Note: the PDK is modified. The flow below ran on IHP SG13G2 with a modified .lib file, in which the cells' delays, pin capacitances and power were randomly rescaled. The results are therefore not those of the original IHP SG13G2. The other PDK files (.lef, .gds, wire RC) are unchanged.

[src/rtl/multicycle_ctrl_fsm.sv]
// multicycle_ctrl_fsm
//   Multi-cycle RV32I control sequencer. Takes the IR opcode and drives the
//   enables and mux selects of the multi-cycle datapath. Memory accesses take
//   either a fixed number of cycles (MEM_MODE=0) or last until mem_ready
//   (MEM_MODE=1). ecall with halt_cond set parks the machine in S_HALT.
//
//   state | meaning
//   ------+---------------------------------------------------------
//   S_IF    | fetch: read mem at PC, latch IR/OldPC, PC <= PC+4
//   S_ID    | decode: ALUOut <= OldPC + imm (branch/jump target)
//   S_EX    | execute / address calculation
//   S_MEM   | data memory read (load) or write (store)
//   S_WB    | register file write-back (ALUOut or MDR)
//   S_JUMP  | JAL/JALR: rd <= PC, PC <= ALUOut
//   S_ECALL | ecall: halt if halt_cond, else treat as NOP
//   S_HALT  | terminal, all controls low until reset
//
// Ports
//   clk, reset        clock, synchronous active-high reset
//   opcode            IR[6:0]
//   halt_cond         datapath x17==10, used in S_ECALL
//   mem_ready         memory access completes (MEM_MODE=1)
//   PCWriteCond..RegWrite  datapath controls
//   is_halted         high in S_HALT
//   state_o           current state (debug)
//   instret           retired instruction count
module multicycle_ctrl_fsm #(
  parameter int MEM_MODE    = 0,
  parameter int MEM_LATENCY = 1,
  parameter int CNT_W       = 32
) (
  input  logic             clk,
  input  logic             reset,
  input  logic [6:0]       opcode,
  input  logic             halt_cond,
  input  logic             mem_ready,
  output logic             PCWriteCond,
  output logic             PCWrite,
  output logic             IorD,
  output logic             MemRead,
  output logic             MemWrite,
  output logic             IRWrite,
  output logic [1:0]       MemtoReg,
  output logic             PCSource,
  output logic [1:0]       ALUOp,
  output logic [1:0]       ALUSrcA,
  output logic [1:0]       ALUSrcB,
  output logic             RegWrite,
  output logic             is_halted,
  output logic [2:0]       state_o,
  output logic [CNT_W-1:0] instret
);

  typedef enum logic [2:0] {
    S_IF    = 3'd0,
    S_ID    = 3'd1,
    S_EX    = 3'd2,
    S_MEM   = 3'd3,
    S_WB    = 3'd4,
    S_JUMP  = 3'd5,
    S_ECALL = 3'd6,
    S_HALT  = 3'd7
  } state_t;

  localparam logic [6:0] OP_R      = 7'b0110011;
  localparam logic [6:0] OP_I      = 7'b0010011;
  localparam logic [6:0] OP_LOAD   = 7'b0000011;
  localparam logic [6:0] OP_STORE  = 7'b0100011;
  localparam logic [6:0] OP_BRANCH = 7'b1100011;
  localparam logic [6:0] OP_JAL    = 7'b1101111;
  localparam logic [6:0] OP_JALR   = 7'b1100111;
  localparam logic [6:0] OP_LUI    = 7'b0110111;
  localparam logic [6:0] OP_AUIPC  = 7'b0010111;
  localparam logic [6:0] OP_ECALL  = 7'b1110011;

  // Wait counter runs down from MEM_LATENCY-1; access completes at zero.
  localparam int WCNT_W = (MEM_LATENCY > 1) ? $clog2(MEM_LATENCY) : 1;
  localparam logic [WCNT_W-1:0] WCNT_LOAD = WCNT_W'(MEM_LATENCY - 1);

  state_t state, state_nxt;
  logic [WCNT_W-1:0] wcnt;
  logic [CNT_W-1:0]  instret_q;
  logic              mem_done;
  logic              retire;

  logic       pcwc_c, pcw_c, iord_c, mr_c, mw_c, irw_c, pcs_c, rw_c;
  logic [1:0] m2r_c, aluop_c, asa_c, asb_c;

  assign mem_done = (MEM_MODE != 0) ? mem_ready : (wcnt == '0);

  // An instruction retires when control returns to fetch, or when ecall halts.
  assign retire = ((state != S_IF) && (state_nxt == S_IF)) ||
                  ((state == S_ECALL) && (state_nxt == S_HALT));

  always_ff @(posedge clk) begin
    if (reset) begin
      state     <= S_IF;
      wcnt      <= WCNT_LOAD;
      instret_q <= '0;
    end else begin
      state <= state_nxt;
      if (state_nxt != state)
        wcnt <= WCNT_LOAD;
      else if (wcnt != '0)
        wcnt <= wcnt - 1'b1;
      if (retire)
        instret_q <= instret_q + 1'b1;
    end
  end

  always_comb begin
    state_nxt = state;
    pcwc_c    = 1'b0;
    pcw_c     = 1'b0;
    iord_c    = 1'b0;
    mr_c      = 1'b0;
    mw_c      = 1'b0;
    irw_c     = 1'b0;
    pcs_c     = 1'b0;
    rw_c      = 1'b0;
    m2r_c     = 2'b00;
    aluop_c   = 2'b00;
    asa_c     = 2'b00;
    asb_c     = 2'b00;

    case (state)
      S_IF: begin
        mr_c  = 1'b1;
        asb_c = 2'b01;
        if (mem_done) begin
          irw_c     = 1'b1;
          pcw_c     = 1'b1;
          state_nxt = S_ID;
        end
      end
      S_ID: begin
        asa_c = 2'b10;
        asb_c = 2'b10;
        case (opcode)
          OP_ECALL: state_nxt = S_ECALL;
          OP_JAL:   state_nxt = S_JUMP;
          OP_R, OP_I, OP_LOAD, OP_STORE, OP_BRANCH,
          OP_JALR, OP_LUI, OP_AUIPC: state_nxt = S_EX;
          default:  state_nxt = S_IF;
        endcase
      end
      S_EX: begin
        state_nxt = S_WB;
        case (opcode)
          OP_R: begin
            asa_c = 2'b01; asb_c = 2'b00; aluop_c = 2'b10;
          end
          OP_I: begin
            asa_c = 2'b01; asb_c = 2'b10; aluop_c = 2'b10;
          end
          OP_LOAD, OP_STORE: begin
            asa_c = 2'b01; asb_c = 2'b10;
            state_nxt = S_MEM;
          end
          OP_JALR: begin
            asa_c = 2'b01; asb_c = 2'b10;
            state_nxt = S_JUMP;
          end
          OP_LUI: begin
            asa_c = 2'b11; asb_c = 2'b10;
          end
          OP_AUIPC: begin
            asa_c = 2'b10; asb_c = 2'b10;
          end
          OP_BRANCH: begin
            asa_c = 2'b01; asb_c = 2'b00; aluop_c = 2'b01;
            pcwc_c = 1'b1; pcs_c = 1'b1;
            state_nxt = S_IF;
          end
          default: state_nxt = S_IF;
        endcase
      end
      S_MEM: begin
        iord_c = 1'b1;
        if (opcode == OP_LOAD) mr_c = 1'b1;
        else                   mw_c = 1'b1;
        if (mem_done)
          state_nxt = (opcode == OP_LOAD) ? S_WB : S_IF;
      end
      S_WB: begin
        rw_c      = 1'b1;
        m2r_c     = (opcode == OP_LOAD) ? 2'b01 : 2'b00;
        state_nxt = S_IF;
      end
      S_JUMP: begin
        rw_c      = 1'b1;
        m2r_c     = 2'b10;
        pcw_c     = 1'b1;
        pcs_c     = 1'b1;
        state_nxt = S_IF;
      end
      S_ECALL: state_nxt = halt_cond ? S_HALT : S_IF;
      S_HALT:  state_nxt = S_HALT;
      default: state_nxt = S_IF;
    endcase
  end

  // Reset masks every control so an interrupted access writes nothing.
  assign PCWriteCond = pcwc_c & ~reset;
  assign PCWrite     = pcw_c  & ~reset;
  assign IorD        = iord_c & ~reset;
  assign MemRead     = mr_c   & ~reset;
  assign MemWrite    = mw_c   & ~reset;
  assign IRWrite     = irw_c  & ~reset;
  assign PCSource    = pcs_c  & ~reset;
  assign RegWrite    = rw_c   & ~reset;
  assign MemtoReg    = reset ? 2'b00 : m2r_c;
  assign ALUOp       = reset ? 2'b00 : aluop_c;
  assign ALUSrcA     = reset ? 2'b00 : asa_c;
  assign ALUSrcB     = reset ? 2'b00 : asb_c;
  assign is_halted   = ~reset & (state == S_HALT);
  assign state_o     = state;
  assign instret     = reset ? '0 : instret_q;

endmodule

[config.mk]
export PLATFORM = ihp-sg13g2
export DESIGN_NAME = multicycle_ctrl_fsm
export DESIGN_NICKNAME = d
export VERILOG_FILES = /design/src/rtl/multicycle_ctrl_fsm.sv
export SDC_FILE = /design/constraint.sdc
export NUM_CORES = 1
export LEC_CHECK = 0
export BUFFER_PORTS_ARGS = -buffer_cell sg13g2_buf_1
export CAP_MARGIN = 20
export CORE_MARGIN = 24
export CORE_UTILIZATION = 51
export CTS_BUF_LIST = sg13g2_buf_16
export DETAILED_ROUTE_END_ITERATION = 8
export LIB_FILES = /design/modified/sg13g2_stdcell_typ_1p20V_25C.lib
export PLACE_DENSITY = 0.79
export SYNTH_ARGS = -nofsm -noshare
export SYNTH_HDL_FRONTEND = slang
export SYNTH_SLANG_ARGS = --single-unit
[constraint.sdc]
create_clock -name clk -period 1 [get_ports clk]
set_input_delay 0.2 -clock clk [delete_from_list [all_inputs] [get_ports clk]]
set_output_delay 0.2 -clock clk [all_outputs]
set_load 0.03 [all_outputs]
[ihp-sg13g2_excerpts/config.mk]
# Excerpt of ihp-sg13g2/config.mk
# A value set with ?= is a default, which the design's own settings replace.
export DONT_USE_CELLS += \
sg13g2_lgcp_1 \
sg13g2_sighold \
sg13g2_slgcp_1 \
sg13g2_dfrbp_2
export IO_PLACER_V ?= Metal2
export IO_PLACER_H ?= Metal3
export CORE_MARGIN ?= 17.5
export PLACE_DENSITY ?= 0.65
export MIN_ROUTING_LAYER    ?= Metal2
export MAX_ROUTING_LAYER    ?= Metal5
[ihp-sg13g2_excerpts/tech.lef]
# Excerpt of ihp-sg13g2/lef/sg13g2_tech.lef
LAYER Metal1
  TYPE ROUTING ;
  DIRECTION HORIZONTAL ;
  PITCH 0.42 ;
  WIDTH 0.16 ;
END Metal1
LAYER Metal2
  TYPE ROUTING ;
  DIRECTION VERTICAL ;
  PITCH 0.48 ;
  WIDTH 0.20 ;
END Metal2
LAYER Metal3
  TYPE ROUTING ;
  DIRECTION HORIZONTAL ;
  PITCH 0.42 ;
  WIDTH 0.20 ;
END Metal3
LAYER Metal4
  TYPE ROUTING ;
  DIRECTION VERTICAL ;
  PITCH 0.48 ;
  WIDTH 0.20 ;
END Metal4
LAYER Metal5
  TYPE ROUTING ;
  DIRECTION HORIZONTAL ;
  PITCH 0.42 ;
  WIDTH 0.20 ;
END Metal5
# Excerpt of ihp-sg13g2/lef/sg13g2_stdcell.lef
SITE CoreSite
  CLASS CORE ;
  SIZE 0.48 BY 3.78 ;
END CoreSite
[ihp-sg13g2_excerpts/setRC.tcl]
# Excerpt of ihp-sg13g2/setRC.tcl
# kohm/um and pF/um, for estimates until the routed wires are extracted.
set_layer_rc -layer Metal2 -resistance 2.53519E-03 -capacitance 1.69121E-04
set_layer_rc -layer Metal3 -resistance 1.54329E-03 -capacitance 1.82832E-04
set_layer_rc -layer Metal4 -resistance 6.31424E-04 -capacitance 1.66454E-04
set_layer_rc -layer Metal5 -resistance 6.84051E-04 -capacitance 8.57431E-05
set_wire_rc -signal -resistance 2.07259E-03 -capacitance 1.73072E-04
set_wire_rc -clock -resistance 2.48603E-03 -capacitance 1.44812E-04
[ihp-sg13g2_excerpts/modified/cells.lib]
/* modified .lib (not the original values) */
/* An excerpt, not the whole library; the values are the modified ones that the flow read. It holds,
   for a selection of cell families, the type with the most total area after synthesis of the first
   run. Some cells of the worst setup path after layout of the first run are included. Delay tables
   are given for some arcs of that path, cut to the rows and columns near its slews and loads. Where
   several tables fit an arc's edges, the slowest sets its delay; tables that set no delay on this
   path are left out. Further tables are examples, with their first few index points only.
   Everything else is left out. */
/* /design/modified/sg13g2_stdcell_typ_1p20V_25C.lib (modified) */
library (sg13g2_stdcell_typ_1p20V_25C) {
  delay_model : table_lookup;
  capacitive_load_unit (1,pf);
  leakage_power_unit : "1pW";
  time_unit : "1ns";
  voltage_unit : "1V";
  nom_voltage : 1.2;
  power_lut_template (POWER_7x7ds1) {
    variable_1 : input_transition_time;
    variable_2 : total_output_net_capacitance;
  }
  lu_table_template (TIMING_DELAY_7x7ds1) {
    variable_1 : input_net_transition;
    variable_2 : total_output_net_capacitance;
  }
  power_lut_template (passive_POWER_7x1ds1) {
    variable_1 : input_transition_time;
  }
  cell (sg13g2_a21oi_1) {
    area : 9.072;
    cell_leakage_power : 141.951;
    pin (Y) {
      direction : "output";
      function : "!((A1*A2)+B1)";
      timing () {
        related_pin : "B1";
        timing_sense : negative_unate;
        timing_type : combinational;
        when : "(A1 * !A2)";
        cell_rise (TIMING_DELAY_7x7ds1) {
          index_1 ("0.0186, 0.0966, 0.174");
          index_2 ("0.001, 0.0234");
          values ( \
            "0.0438093, 0.176103", \
            "0.0707595, 0.210988", \
            "0.0871822, 0.244256" \
          );
        }
      }
      internal_power () {
        related_pin : "B1";
        rise_power (POWER_7x7ds1) {
          index_1 ("0.0186, 0.0966, 0.174");
          index_2 ("0.001, 0.0234");
          values ( \
            "0.00308669, 0.00370255", \
            "0.00300488, 0.00336001", \
            "0.00321684, 0.00325465" \
          );
        }
      }
    }
    pin (A1) {
      direction : "input";
      capacitance : 0.00295364;
    }
    pin (A2) {
      direction : "input";
      capacitance : 0.0029885;
    }
    pin (B1) {
      direction : "input";
      capacitance : 0.00282072;
    }
  }
  cell (sg13g2_and2_1) {
    area : 9.072;
    cell_leakage_power : 163.756;
    pin (X) {
      direction : "output";
      function : "(A*B)";
    }
    pin (A) {
      direction : "input";
      capacitance : 0.00200862;
    }
    pin (B) {
      direction : "input";
      capacitance : 0.00200353;
    }
  }
  cell (sg13g2_and2_2) {
    area : 10.8864;
    pin (X) {
      direction : "output";
      function : "(A*B)";
      timing () {
        related_pin : "A";
        timing_sense : positive_unate;
        timing_type : combinational;
        cell_rise (TIMING_DELAY_7x7ds1) {
          index_1 ("0.0186, 0.0966, 0.174");
          index_2 ("0.001, 0.0468");
          values ( \
            "0.0820807, 0.159907", \
            "0.118442, 0.19711", \
            "0.144467, 0.225039" \
          );
        }
      }
    }
    pin (A) {
      direction : "input";
      capacitance : 0.00200553;
    }
    pin (B) {
      direction : "input";
      capacitance : 0.00201704;
    }
  }
  cell (sg13g2_buf_1) {
    area : 7.2576;
    cell_leakage_power : 116.936;
    pin (X) {
      direction : "output";
      function : "A";
    }
    pin (A) {
      direction : "input";
      capacitance : 0.00221812;
    }
  }
  cell (sg13g2_buf_2) {
    area : 9.072;
    pin (X) {
      direction : "output";
      function : "A";
      timing () {
        related_pin : "A";
        timing_sense : positive_unate;
        timing_type : combinational;
        cell_rise (TIMING_DELAY_7x7ds1) {
          index_1 ("0.0186, 0.0966");
          index_2 ("0.001, 0.0468");
          values ( \
            "0.0420512, 0.0946515", \
            "0.0701313, 0.123542" \
          );
        }
      }
    }
    pin (A) {
      direction : "input";
      capacitance : 0.00256687;
    }
  }
  cell (sg13g2_dfrbpq_1) {
    area : 48.9888;
    cell_leakage_power : 296.099;
    pin (Q) {
      direction : "output";
      function : "IQ";
      timing () {
        related_pin : "CLK";
        timing_sense : non_unate;
        timing_type : rising_edge;
        cell_rise (TIMING_DELAY_7x7ds1) {
          index_1 ("0.0186, 0.0966");
          index_2 ("0.001, 0.0234");
          values ( \
            "0.104729, 0.148443", \
            "0.129902, 0.174" \
          );
        }
      }
    }
    pin (CLK) {
      direction : "input";
      capacitance : 0.00216035;
      internal_power () {
        rise_power (passive_POWER_7x1ds1) {
          index_1 ("0.0186, 0.0966");
          values ( \
            "0.0131457, 0.012686" \
          );
        }
      }
    }
    pin (D) {
      direction : "input";
      capacitance : 0.0011073;
    }
    pin (RESET_B) {
      direction : "input";
      capacitance : 0.00396759;
    }
    ff (IQ,IQN) {
      clear : "RESET_B'";
      clocked_on : "CLK";
      next_state : "D";
    }
  }
  cell (sg13g2_inv_1) {
    area : 5.4432;
    cell_leakage_power : 58.593;
    pin (Y) {
      direction : "output";
      function : "!(A)";
      timing () {
        related_pin : "A";
        timing_sense : negative_unate;
        timing_type : combinational;
        cell_rise (TIMING_DELAY_7x7ds1) {
          index_1 ("0.0186, 0.0966, 0.174");
          index_2 ("0.001, 0.0234");
          values ( \
            "0.0123388, 0.0509381", \
            "0.0239, 0.0764274", \
            "0.0296756, 0.096618" \
          );
        }
      }
    }
    pin (A) {
      direction : "input";
      capacitance : 0.00212191;
    }
  }
  cell (sg13g2_mux2_1) {
    area : 18.144;
    cell_leakage_power : 266.046;
    pin (X) {
      direction : "output";
      function : "(!S*A0)+(S*A1)";
      timing () {
        related_pin : "S";
        timing_sense : negative_unate;
        timing_type : combinational;
        when : "(A0 * !A1)";
        cell_fall (TIMING_DELAY_7x7ds1) {
          index_1 ("0.0186, 0.0966");
          index_2 ("0.001, 0.0234, 0.039");
          values ( \
            "0.0803921, 0.118717, 0.13967", \
            "0.0997554, 0.138038, 0.159063" \
          );
        }
      }
      internal_power () {
        related_pin : "S";
        rise_power (POWER_7x7ds1) {
          index_1 ("0.0186, 0.0966, 0.174");
          index_2 ("0.001, 0.0234, 0.039");
          values ( \
            "0.0108921, 0.0113488, 0.0113818", \
            "0.0107825, 0.0112161, 0.0112862", \
            "0.0107451, 0.0110937, 0.0111676" \
          );
        }
      }
    }
    pin (A0) {
      direction : "input";
      capacitance : 0.00216883;
    }
    pin (A1) {
      direction : "input";
      capacitance : 0.00225;
    }
    pin (S) {
      direction : "input";
      capacitance : 0.00393924;
    }
  }
  cell (sg13g2_nand3_1) {
    area : 9.072;
    cell_leakage_power : 75.8508;
    pin (Y) {
      direction : "output";
      function : "!(A*B*C)";
    }
    pin (A) {
      direction : "input";
      capacitance : 0.00187185;
    }
    pin (B) {
      direction : "input";
      capacitance : 0.00195617;
    }
    pin (C) {
      direction : "input";
      capacitance : 0.00193646;
    }
  }
  cell (sg13g2_nand4_1) {
    area : 10.8864;
    pin (Y) {
      direction : "output";
      function : "!(A*B*C*D)";
      timing () {
        related_pin : "C";
        timing_sense : negative_unate;
        timing_type : combinational;
        cell_fall (TIMING_DELAY_7x7ds1) {
          index_1 ("0.0186, 0.0966");
          index_2 ("0.001, 0.0234");
          values ( \
            "0.0514733, 0.167124", \
            "0.068146, 0.186616" \
          );
        }
      }
    }
    pin (A) {
      direction : "input";
      capacitance : 0.00186617;
    }
    pin (B) {
      direction : "input";
      capacitance : 0.00195672;
    }
    pin (C) {
      direction : "input";
      capacitance : 0.0019689;
    }
    pin (D) {
      direction : "input";
      capacitance : 0.00194957;
    }
  }
  cell (sg13g2_nor2b_1) {
    area : 9.072;
    cell_leakage_power : 84.6677;
    pin (Y) {
      direction : "output";
      function : "!(A+!B_N)";
      timing () {
        related_pin : "A";
        timing_sense : negative_unate;
        timing_type : combinational;
        cell_rise (TIMING_DELAY_7x7ds1) {
          index_1 ("0.0186, 0.0966, 0.174");
          index_2 ("0.001, 0.0234");
          values ( \
            "0.0222529, 0.105895", \
            "0.0367001, 0.128117", \
            "0.0444883, 0.149185" \
          );
        }
      }
    }
    pin (A) {
      direction : "input";
      capacitance : 0.0026019;
    }
    pin (B_N) {
      direction : "input";
      capacitance : 0.00201668;
    }
  }
  cell (sg13g2_o21ai_1) {
    area : 9.072;
    cell_leakage_power : 139.304;
    pin (Y) {
      direction : "output";
      function : "!((A1+A2)*B1)";
      timing () {
        related_pin : "A1";
        timing_sense : negative_unate;
        timing_type : combinational;
        cell_rise (TIMING_DELAY_7x7ds1) {
          index_1 ("0.0186, 0.0966, 0.174");
          index_2 ("0.001, 0.0234, 0.039");
          values ( \
            "0.0681783, 0.2281, 0.337604", \
            "0.0972553, 0.261153, 0.370945", \
            "0.116162, 0.28944, 0.399635" \
          );
        }
      }
    }
    pin (A1) {
      direction : "input";
      capacitance : 0.00330412;
    }
    pin (A2) {
      direction : "input";
      capacitance : 0.00327379;
    }
    pin (B1) {
      direction : "input";
      capacitance : 0.00314544;
    }
  }
  cell (sg13g2_or2_1) {
    area : 9.072;
    cell_leakage_power : 128.682;
    pin (X) {
      direction : "output";
      function : "(A+B)";
      timing () {
        related_pin : "A";
        timing_sense : positive_unate;
        timing_type : combinational;
        cell_rise (TIMING_DELAY_7x7ds1) {
          index_1 ("0.0186, 0.0966");
          index_2 ("0.001, 0.0234");
          values ( \
            "0.049039, 0.106437", \
            "0.0813714, 0.139224" \
          );
        }
      }
    }
    pin (A) {
      direction : "input";
      capacitance : 0.00232062;
    }
    pin (B) {
      direction : "input";
      capacitance : 0.00215929;
    }
  }
  cell (sg13g2_tiehi) {
    area : 7.2576;
    cell_leakage_power : 73.1633;
    pin (L_HI) {
      direction : "output";
      function : "1";
    }
  }
  cell (sg13g2_xnor2_1) {
    area : 14.5152;
    cell_leakage_power : 114.913;
    pin (Y) {
      direction : "output";
      function : "!(A^B)";
      timing () {
        related_pin : "A";
        timing_sense : non_unate;
        timing_type : combinational;
        cell_rise (TIMING_DELAY_7x7ds1) {
          index_1 ("0.0186, 0.0966, 0.174");
          index_2 ("0.001, 0.0234");
          values ( \
            "0.0337256, 0.115577", \
            "0.0508014, 0.135521", \
            "0.0614093, 0.152748" \
          );
        }
      }
    }
    pin (A) {
      direction : "input";
      capacitance : 0.00399147;
    }
    pin (B) {
      direction : "input";
      capacitance : 0.0036127;
    }
  }
}
The following results are with the modified .lib, not the original.
; ---- Use of the excerpt's cells after synthesis of the first run
[synth_cell_usage]
columns = cell, count, total_area_um2
row1 = dfrbpq_1, 36, 1763.6
row2 = mux2_1, 31, 562.5
row3 = a21oi_1, 37, 335.7
row4 = nor2b_1, 36, 326.6
row5 = nand3_1, 15, 136.1
row6 = buf_1, 18, 130.6
row7 = nand4_1, 12, 130.6
row8 = and2_1, 12, 108.9
row9 = o21ai_1, 11, 99.8
row10 = buf_2, 6, 54.4
row11 = inv_1, 9, 49.0
row12 = or2_1, 5, 45.4
row13 = xnor2_1, 1, 14.5
row14 = and2_2, 1, 10.9
row15 = tiehi, 1, 7.3
row16 = other types (17), 96, 896.2
row17 = total, 327, 4672.0

; ---- Cell delays on the worst setup path of the routed design of the first run
; With extracted wires. A load is pins plus wire; the timer also models wire resistance, so a delay can differ from the table's value at that load.
[layout_launch]
path_type = reg2reg
launch_clk_at_ns = 0.1151
[layout_arcs]
columns = cell, arc, edge_in_out, input_wire_delay_ns, input_slew_ns, output_load_pF, arc_delay_ns
row1 = dfrbpq_1, CLK -> Q, rise -> rise, 0.0000, 0.0157, 0.0102, 0.1217
row2 = and4_1, B -> X, rise -> rise, 0.0001, 0.0341, 0.0125, 0.1760
row3 = and4_2, A -> X, rise -> rise, 0.0001, 0.0732, 0.0075, 0.1787
row4 = and2_2, A -> X, rise -> rise, 0.0001, 0.0500, 0.0131, 0.1173
row5 = buf_2, A -> X, rise -> rise, 0.0002, 0.0442, 0.0157, 0.0682
row6 = nand4_1, C -> Y, rise -> fall, 0.0002, 0.0322, 0.0031, 0.0654
row7 = a21oi_1, B1 -> Y, fall -> rise, 0.0000, 0.0498, 0.0060, 0.0847
row8 = mux2_1, S -> X, rise -> fall, 0.0001, 0.0781, 0.0020, 0.0969
[layout_path_end]
arrival_time_ns = 1.0246
t_required_ns = 1.0387
setup_slack_ns = 0.0140

The following results are with the modified .lib, not the original.
==> results.toml, run 1 <==
[final_layout]
antenna_cells = 0
area_growth_pct = 39.69
n_fill_cell = 397
seq_area_um2 = 1765
multi_input_area_um2 = 2722
final_nets = 500
final_util = 0.7531
drive_gt1_frac = 0.1242

[flow_run]
max_cap_viol_count = 0

[floorplan]
die_h_um = 143.7
core_area_um2 = 8666
rows = 24
initial_core_util = 0.5392
die-area_um2 = 20650
die_w_um = 143.7
ios = 63
nWellTaps = 0

[global_routing]
grt_first_pass_wirelength_um = 16680
grt_usage = 0.07178
grt_pass1_vias = 2694
overflow = 0
antenna_found_initial = 0
grt_max_degree = 9

[timing]
period_needed_ns = 0.9860
slew_headroom = 0.9274
drv_fanout = 0
max_freq_mhz = 1014
slew_violations = 0
worst_pin_slew_ns = 0.1821
setup_viol = 0
rsz0062_at_grt = "yes"
skew_ns = 0.001682
min_period_over_period = 0.9860
finalHoldViolCount = 0

[clock_network]
cts.sinks = 36
insertion_delay_ns = 0.12
clkSlewWorstSetupHoldPaths_ns = 0.02
htreeDepth = 3
numCtsBuffers = 9
cts_buffer_depth = 2
hold_buffers = 0
tritoncts = "done"
root_buffer = "buf_16"

[worst_setup_path]
r2r_slack_ns = 0.01
rr_endpoint = "instret_q[23]$_SDFFE_PP0P_"
reg2reg_depth = 7
crit_type = "reg -> reg"
worstPathRequired_ns = 1.04
crit_path_max_fanout = 5
crit_path_start_kind = "flip-flop"
r2r-start = "instret_q[11]$_SDFFE_PP0P_"
end_kind = "flip-flop"
worstPathArrival_ns = 1.02

[synth]
syn_area_per_cell_um2 = 14.29
synth_cell_type_count = 32
synth_most_common_cell = "nor2_1"
synth_cells = 327
synth_commonest_cells = "nor2_1, a21oi_1, dfrbpq_1, nor2b_1, mux2_1"
ys_ff_latch = 36
yosysTopAreaCellShare = 0.3775
yosysSeqAreaShare = 0.3775
synth_area_um2 = 4672
yosys-top-cells-area = "dfrbpq_1, mux2_1, a21oi_1"
yosys_warnings = 1
yosysTopAreaCell = "dfrbpq_1"
synth_ff_type = "dfrbpq_1"

[power_and_ir_drop]
peakVddDrop_v = 0.01644
power_mw = 5.698
power_density_nw_per_um2 = 873.0
p_leak_nw = 195.7

[routing]
drc = 0
first_pass_iters = 4
dr.first_iter.drc_count = 210
vias_per_cell = 5.450
route.antenna.remaining_nets = 0
dr_total_vias = 2676
wl_per_cell_um = 22.39
wl_um = 10990

[min_path]
holdCritPathClass = "reg -> reg"
hold_path_end = "instret_q[31]$_SDFFE_PP0P_"
hp-start = "instret_q[31]$_SDFFE_PP0P_"
whs_path_depth = 2

[outcome]
status = "finished clean"

[placed_design]
place.gp.congestion = 0.5133
place.port_buffers = 61
hpwl_um = 8541
[power breakdown]
| part | switching [mW] | internal, mW | total, mW |
|---|---|---|---|
| Clock | 0.474 | 2.45 | 2.93 |
| Combinational | 0.173 | 0.247 | 0.420 |
| Sequential | 0.00815 | 2.34 | 2.35 |
[sequential cells by signal (all words and copies together) (netlist names)]
register / flops
state_o: 3
wcnt: 1
instret_q: 32
[critical path: stages, from the launching register on]
cell,delay (ns)
dfrbpq_1,0.12
and4_1,0.18
and4_2,0.18
and2_2,0.12
buf_2,0.07
nand4_1,0.07
a21oi_1,0.08
mux2_1,0.10
[layout by cell type (no fill, tap or decap), types with 3 or more instances in the layout]
| master | n |
|---|---|
| o21ai_1 | 11 |
| buf_16 | 11 |
| and3_1 | 6 |
| buf_1 | 113 |
| and4_1 | 5 |
| buf_8 | 9 |
| a21oi_1 | 24 |
| nand2_1 | 13 |
| nor3_1 | 3 |
| nand3_1 | 15 |
| inv_1 | 13 |
| nor2b_1 | 36 |
| buf_2 | 17 |
| nor3_2 | 3 |
| or2_1 | 5 |
| a21oi_2 | 14 |
| tiehi | 36 |
| nand2b_1 | 8 |
| and2_1 | 12 |
| nor2_1 | 40 |
| nand4_1 | 12 |
| dfrbpq_1 | 35 |
| mux2_1 | 31 |
[worst max-delay path by stage]
stage / start / endpoint
floorplan: opcode[6] / MemRead
global placement: opcode[4] / instret_q[12]$_SDFFE_PP0P_
detailed placement: opcode[2] / instret_q[12]$_SDFFE_PP0P_
CTS: instret_q[4]$_SDFFE_PP0P_ / instret_q[12]$_SDFFE_PP0P_
global route: state_o[2]$_SDFF_PP0_ / instret_q[4]$_SDFFE_PP0P_
finish: instret_q[11]$_SDFFE_PP0P_ / instret_q[23]$_SDFFE_PP0P_
[routing by layer]
metal   global-route usage  vias up  routed length, um
Metal5                   0        -                  0
Metal4                   0        0                291
Metal3              0.1036       64               4461
Metal2              0.1942     1161               6241
Metal1                   -     1451                  -
[cells by family after synthesis]
kind of cell / Yosys count / synth area share
buf+inv: 35 / 0.05825
other cells: 2 / 0.003107
compound gates: 53 / 0.1072
xor+xnor: 1 / 0.003107
simple gates: 169 / 0.3305
flops: 36 / 0.3775
mux: 31 / 0.1204
[final cells by class]
class	count	area share
Multi-Input combinational cell	254	0.4170
Sequential cell	36	0.2705
Timing Repair Buffer	142	0.1979
Clock buffer	9	0.06255
Tie cell	37	0.04115
Inverter	9	0.007506
Clock inverter	4	0.003336
[stage by stage]
| step | area (um^2) | instances | hold slack, ns | TNS [ns] | setup WS (ns) |
|---|---|---|---|---|---|
| 3_5_place_dp | 5755 | 468 | 0.2234 | -3.033 | -0.1224 |
| 2_1_floorplan | 4950 | 362 | 0.2035 | 0 | 0.001149 |
| 3_3_place_gp | 5755 | 468 | 0.2113 | -1.420 | -0.06176 |
| 5_1_grt | 6526 | 491 | 0.2365 | -0.8923 | -0.03881 |
| 4_1_cts | 6218 | 482 | 0.2262 | 0 | 0.001632 |
| 6_report | 6526 | 491 | 0.2231 | 0 | 0.01403 |
[what timing repair did]
action                                 4_1_cts  5_1_grt
setup buffers                                1       11
endpoints found under the hold margin        0        0
gates resized for setup                      9       35
setup endpoints to repair                   25       39
pin swaps                                    5       18
Note: power is estimated with default switching activity, not from simulation.
==> inputs of run 2 (changes only) <==
==> constraint.sdc (replaced) <==
create_clock -name clk -period 1 [get_ports clk]
set_input_delay 0.1 -clock clk [delete_from_list [all_inputs] [get_ports clk]]
set_output_delay 0.1 -clock clk [all_outputs]
set_load 0.03 [all_outputs]
The following results are with the modified .lib, not the original.
==> results.toml, run 2 (synthesized netlist as in run 1, its figures left out) <==
[timing]
rsz0062_at_grt = "yes"
max_freq_mhz = 999.5
period_needed_ns = 1.000
min_period_over_period = 1.000
finalHoldViolCount = 0
slew_violations = 0
setup_tns_ns = -0.0004593
postLayoutSetupSlackWorst_ns = -0.0004593
skew_ns = 0.003176
setup_viol = 1
whs_ns = 0.2115
slew_headroom = 0.9401
worst_pin_slew_ns = 0.1501
drv_fanout = 0

[worst_setup_path]
crit_type = "reg -> reg"
worstPathArrival_ns = 1.04
crit_path_start = "instret_q[1]$_SDFFE_PP0P_"
slowest_stage = "and4_1"
r2r-start = "instret_q[1]$_SDFFE_PP0P_"
crit_path_max_fanout = 3
crit_path_start_kind = "flip-flop"
cpLargestDelayFamily = "simple AND/OR/NAND/NOR gates"
worst-path-buf-inv = 1
cpMostUsedCell = "and4_1"
max_stage_delay_ns = 0.19
end_kind = "flip-flop"
path_cells = "and4_1, and4_1, and2_2, buf_2, nand4_1, a21oi_2, mux2_1"
worstPathRequired_ns = 1.04

[floorplan]
ios = 63
initial_core_util = 0.5392
die_w_um = 143.7
die-area_um2 = 20650
die_h_um = 143.7
nWellTaps = 0
rows = 24
core_area_um2 = 8666

[routing]
wl_metal2_um = 5591
route.antenna.remaining_nets = 0
first_pass_iters = 4
drc = 0
dr_total_vias = 2602
vias_per_cell = 5.596
dr_wl_metal4_um = 457
dr.first_iter.drc_count = 212
wl_per_cell_um = 22.24
wl_um = 10340
route.metal3.wl_um = 4292

[placed_design]
hpwl_um = 8244
place.gp.congestion = 0.5310
postPlaceCellArea_um2 = 5576
place.port_buffers = 61

[final_layout]
largest_register_ffs = 32
final_common_cell = "buf_1"
multi_input_area_um2 = 2713
final_nets = 474
area_growth_pct = 31.65
drive_gt1_frac = 0.08817
seq_area_um2 = 1765
top_register = "instret_q"
final_area_um2 = 6151
n_fill_cell = 444
layout_common_cells = "buf_1, nor2_1, nor2b_1, tiehi, dfrbpq_1"
antenna_cells = 0

[outcome]
status = "complete, but fails checks"
violations = "setup timing"

[global_routing]
grt_first_pass_wirelength_um = 16200
grt_usage = 0.07034
antenna_found_initial = 0
overflow = 0
grt_pass1_vias = 2559
grt_max_degree = 9

[power_and_ir_drop]
p_sw_frac = 0.1135
p_int_mw = 4.955
p_comb_frac = 0.057
p_leak_nw = 210.4
pwr-share-seq = 0.420
power_density_nw_per_um2 = 908.8
power.clock.fraction = 0.523
peakVddDrop_v = 0.009587
p_switching_uw = 634.4

[clock_network]
hold_buffers = 0
cts.sinks = 36
root_buffer = "buf_16"
clkSlewWorstSetupHoldPaths_ns = 0.02
numCtsBuffers = 9
cts_buffer_depth = 2
insertion_delay_ns = 0.12
tritoncts = "done"
htreeDepth = 3

[min_path]
holdCritPathClass = "in -> reg"
hp-start = "reset"

[flow_run]
max_cap_viol_count = 0
run 2: cell count changes in the layout (fill, tap and decap cells not counted):
cell,previous run,this run
buf_16,11,9
nand2_1,13,15
nand2_2,2,0
nor3_1,3,4
buf_1,113,105
nor3_2,3,2
a21oi_1,24,23
buf_8,9,4
buf_2,17,6
a21oi_2,14,15
run 2: worst paths after layout:
path                            cells after the start                          to  slack [ns]
worst min register to register                      2  instret_q[28]$_SDFFE_PP0P_        0.23
worst max register to register                      7  instret_q[31]$_SDFFE_PP0P_     -0.0005
worst max-delay path                                7  instret_q[31]$_SDFFE_PP0P_     -0.0005
worst min-delay path                                3   instret_q[4]$_SDFFE_PP0P_        0.21
run 2: worst register-to-register path, delay by kind of cell, from the launching register on:
family          cells  stage delay, ns
compound gates      1            0.08
buf+inv             1            0.06
flops               1            0.12
mux                 1            0.10
simple gates        4            0.58
run 2: power by group through the flow:
stage	Sequential, mW	Clock (mW)	Combinational [mW]
5_1_grt	2.35	3.01	0.348
3_3_place_gp	2.36	0	0.278
4_1_cts	2.35	2.95	0.290
2_1_floorplan	2.36	0	0.184
3_5_place_dp	2.36	0	0.286
6_report	2.35	2.92	0.318
run 2: timing repair:
item	CTS	global route
setup buffers	1	2
pin swaps	3	4
endpoints found under the setup margin	7	31
resized for setup	3	22
cloned	0	0
run 2: per-stage QoR:
| stage | std cells | utilization | worst slack (ns) | power, mW |
|---|---|---|---|---|
| 2_1_floorplan | 362 | - | 0.02449 | 2.546 |
| 3_3_place_gp | 449 | 0.6434 | -0.006960 | 2.638 |
| 3_5_place_dp | 449 | 0.6434 | -0.03975 | 2.647 |
| 4_1_cts | 463 | 0.6954 | 0.002932 | 5.585 |
| 5_1_grt | 465 | 0.7098 | -0.05202 | 5.711 |
| 6_report | 465 | 0.7098 | -0.0004593 | 5.590 |
run 2: cell type report:
type                            instances  share of cell area
Inverter                                9            0.007965
Clock inverter                          4            0.003540
Clock buffer                            9             0.06637
Timing Repair Buffer                  116              0.1504
Sequential cell                        36              0.2870
Tie cell                               37             0.04366
Multi-Input combinational cell        254              0.4410
run 2: layer usage:
layer / part of all wire / up-vias / global-route usage
Metal3: 0.42 / 74 / 0.09769
Metal4: 0.044 / 0 / 0.002510
Metal5: 0 / - / 0
Metal2: 0.54 / 1139 / 0.1928
Metal1: - / 1389 / -
==> inputs of run 3 (changes only) <==
ABC_AREA = 1   (was unset)
CORE_UTILIZATION = 49   (was 51)
PLACE_DENSITY = 0.77   (was 0.79)
The following results are with the modified .lib, not the original.
==> results.toml, run 3 <==
[synth]
syn_area_per_cell_um2 = 12.09
synth_cells = 348
synth_comb_area_leader = "simple AND/OR/NAND/NOR gates"
synth_ff_type = "dfrbpq_1"
yosysTopAreaCell = "dfrbpq_1"
synth_cell_type_count = 26
ys_ff_latch = 36
synth_compound_area_frac = 0.01336
yosys_warnings = 1
synth_area_um2 = 4208
synth_commonest_cells = "inv_1, nor2_1, nand2_1"
yosysTopAreaCellShare = 0.4191
synth_xor_area_frac = 0.003450
yosys-top-cells-area = "dfrbpq_1, nor2_1, inv_1"
yosysSeqAreaShare = 0.4191
synthSimpleGateAreaFrac = 0.4433
yosys-mux-area-fraction = 0
synth_most_common_cell = "inv_1"

[timing]
skew_ns = 0.003923
period_needed_ns = 0.9432
setup_tns_ns = 0
slew_headroom = 0.9503
max_freq_mhz = 1060
rsz0062_at_grt = "yes"
drv_fanout = 0
min_period_over_period = 0.9432
worst_pin_slew_ns = 0.1247
setup_viol = 0
slew_violations = 0
finalHoldViolCount = 0

[min_path]
hp-start = "reset"
whs_path_depth = 3
holdCritPathClass = "in -> reg"
hold_path_end = "state_o[0]$_SDFF_PP0_"

[placed_design]
hpwl_um = 6953
place.gp.congestion = 0.5491
dp.cells = 453
postPlaceCellArea_um2 = 4962
place.port_buffers = 61

[power_and_ir_drop]
p_leak_nw = 196.3
power_density_nw_per_um2 = 972.8
peakVddDrop_v = 0.01108

[clock_network]
cts.sinks = 36
cts_buffer_depth = 2
clkSlewWorstSetupHoldPaths_ns = 0.02
htreeDepth = 3
numCtsBuffers = 9
root_buffer = "buf_16"
insertion_delay_ns = 0.12
tritoncts = "done"

[worst_setup_path]
reg2reg_depth = 21
rr_endpoint = "instret_q[8]$_SDFFE_PP0P_"
worstPathRequired_ns = 1.04
crit_path_start_kind = "flip-flop"
r2r-start = "state_o[1]$_SDFF_PP0_"
worstPathArrival_ns = 0.98
crit_type = "reg -> reg"
r2r_slack_ns = 0.06
end_kind = "flip-flop"
crit_path_max_fanout = 6

[global_routing]
grt_first_pass_wirelength_um = 13700
overflow = 0
antenna_found_initial = 0
grt_max_degree = 9
grt_pass1_vias = 2338
grt_usage = 0.06189

[floorplan]
rows = 23
die_w_um = 140.7
die-area_um2 = 19790
core_area_um2 = 8054
nWellTaps = 0
initial_core_util = 0.5224
die_h_um = 140.7
ios = 63

[routing]
dr.first_iter.drc_count = 139
vias_per_cell = 4.870
first_pass_iters = 4
dr_total_vias = 2318
route.antenna.remaining_nets = 0
wl_um = 8577
wl_per_cell_um = 18.02
drc = 0

[final_layout]
largest_register_ffs = 32
top_register = "instret_q"
final_area_um2 = 5572
final_nets = 485
final_common_cell = "buf_1"
layout_common_cells = "buf_1, inv_1, nor2_1"
drive_gt1_frac = 0.1303
antenna_cells = 0
area_growth_pct = 32.43
finalNonFillerCells = 476

[flow_run]
max_cap_viol_count = 0

[outcome]
status = "finished clean"
-- run 3: cell types whose count changed after synthesis, sizes merged, moves of 23 or more --
| cell | previous run | this run |
|---|---|---|
| inv | 9 | 76 |
| nand2 | 15 | 53 |
| nor2 | 40 | 75 |
| a21oi | 38 | 4 |
| mux2 | 31 | 0 |
| nor3 | 6 | 29 |
-- run 3: worst max-delay path by stage --
stage,from,endpoint,slack [ns],cells past startpoint
6_report,state_o[1]$_SDFF_PP0_,instret_q[8]$_SDFFE_PP0P_,0.06,21
5_1_grt,state_o[1]$_SDFF_PP0_,instret_q[8]$_SDFFE_PP0P_,-0.04,22
4_1_cts,state_o[0]$_SDFF_PP0_,instret_q[20]$_SDFFE_PP0P_,0.003,19
3_5_place_dp,opcode[2],instret_q[20]$_SDFFE_PP0P_,-0.02,19
3_3_place_gp,opcode[0],instret_q[8]$_SDFFE_PP0P_,0.04,22
2_1_floorplan,state_o[2]$_SDFF_PP0_,instret_q[31]$_SDFFE_PP0P_,0.06,16
-- run 3: what timing repair did --
item,4_1_cts,5_1_grt
gates resized for setup,0,28
setup buffers,1,9
pin swaps,1,4
endpoints found under the setup margin,1,16
hold buffers,0,0
gates cloned,0,0
-- run 3: worst max-delay path: stages (launching register included) --
cell,delay [ns]
dfrbpq_2,0.14
nand2_2,0.03
nor2_2,0.02
nor2_2,0.04
nand2_2,0.03
nor2_1,0.03
nor2b_2,0.07
nand2_2,0.03
nand2_2,0.03
buf_1,0.05
inv_2,0.02
nor2_2,0.04
nand2_2,0.04
nor2_2,0.03
nand2_2,0.04
nor2_2,0.04
nand2_2,0.03
nor2_1,0.04
nand2_1,0.04
xnor2_1,0.05
nand2_1,0.02
inv_1,0.01
-- run 3: cell families after synthesis --
| family | after synthesis |
|---|---|
| other cells | 2 |
| simple gates | 218 |
| compound gates | 6 |
| xor+xnor | 1 |
| flops | 36 |
| buf+inv | 85 |
-- run 3: through the flow --
stage	utilization	setup slack (ns)	power (mW)	hold slack, ns
after global placement	0.6161	0.04212	2.513	0.1775
after floorplan	-	0.05844	2.460	0.1714
final	0.6918	0.05676	5.420	0.1835
after CTS	0.6704	0.002649	5.439	0.1872
after global routing	0.6918	-0.04164	5.532	0.1965
after detailed placement	0.6161	-0.01695	2.516	0.1842
-- run 3: final cells by class --
cell class                 instances  area [um^2]
clock buffer                       9        408.2
clock inverter                     4        21.77
fill                             434         2482
inverter                          76        426.4
multi-input combinational        225         2027
sequential                        36         1769
tie                               37        268.5
timing repair buffer              89        651.4
-- run 3: power by group --
| group | internal, mW | total (mW) | switching [mW] |
|---|---|---|---|
| logic | 0.0713 | 0.167 | 0.0954 |
| clock network | 2.45 | 2.91 | 0.454 |
| registers | 2.34 | 2.35 | 0.00543 |
| total | 4.87 | 5.42 | 0.555 |
-- run 3: routing by layer --
metal | GRT usage | routed length (um) | up-vias
Metal5 | 0 | 0 | -
Metal4 | 0 | 192 | 0
Metal3 | 0.09411 | 3572 | 36
Metal2 | 0.1613 | 4812 | 974
Metal1 | - | - | 1308
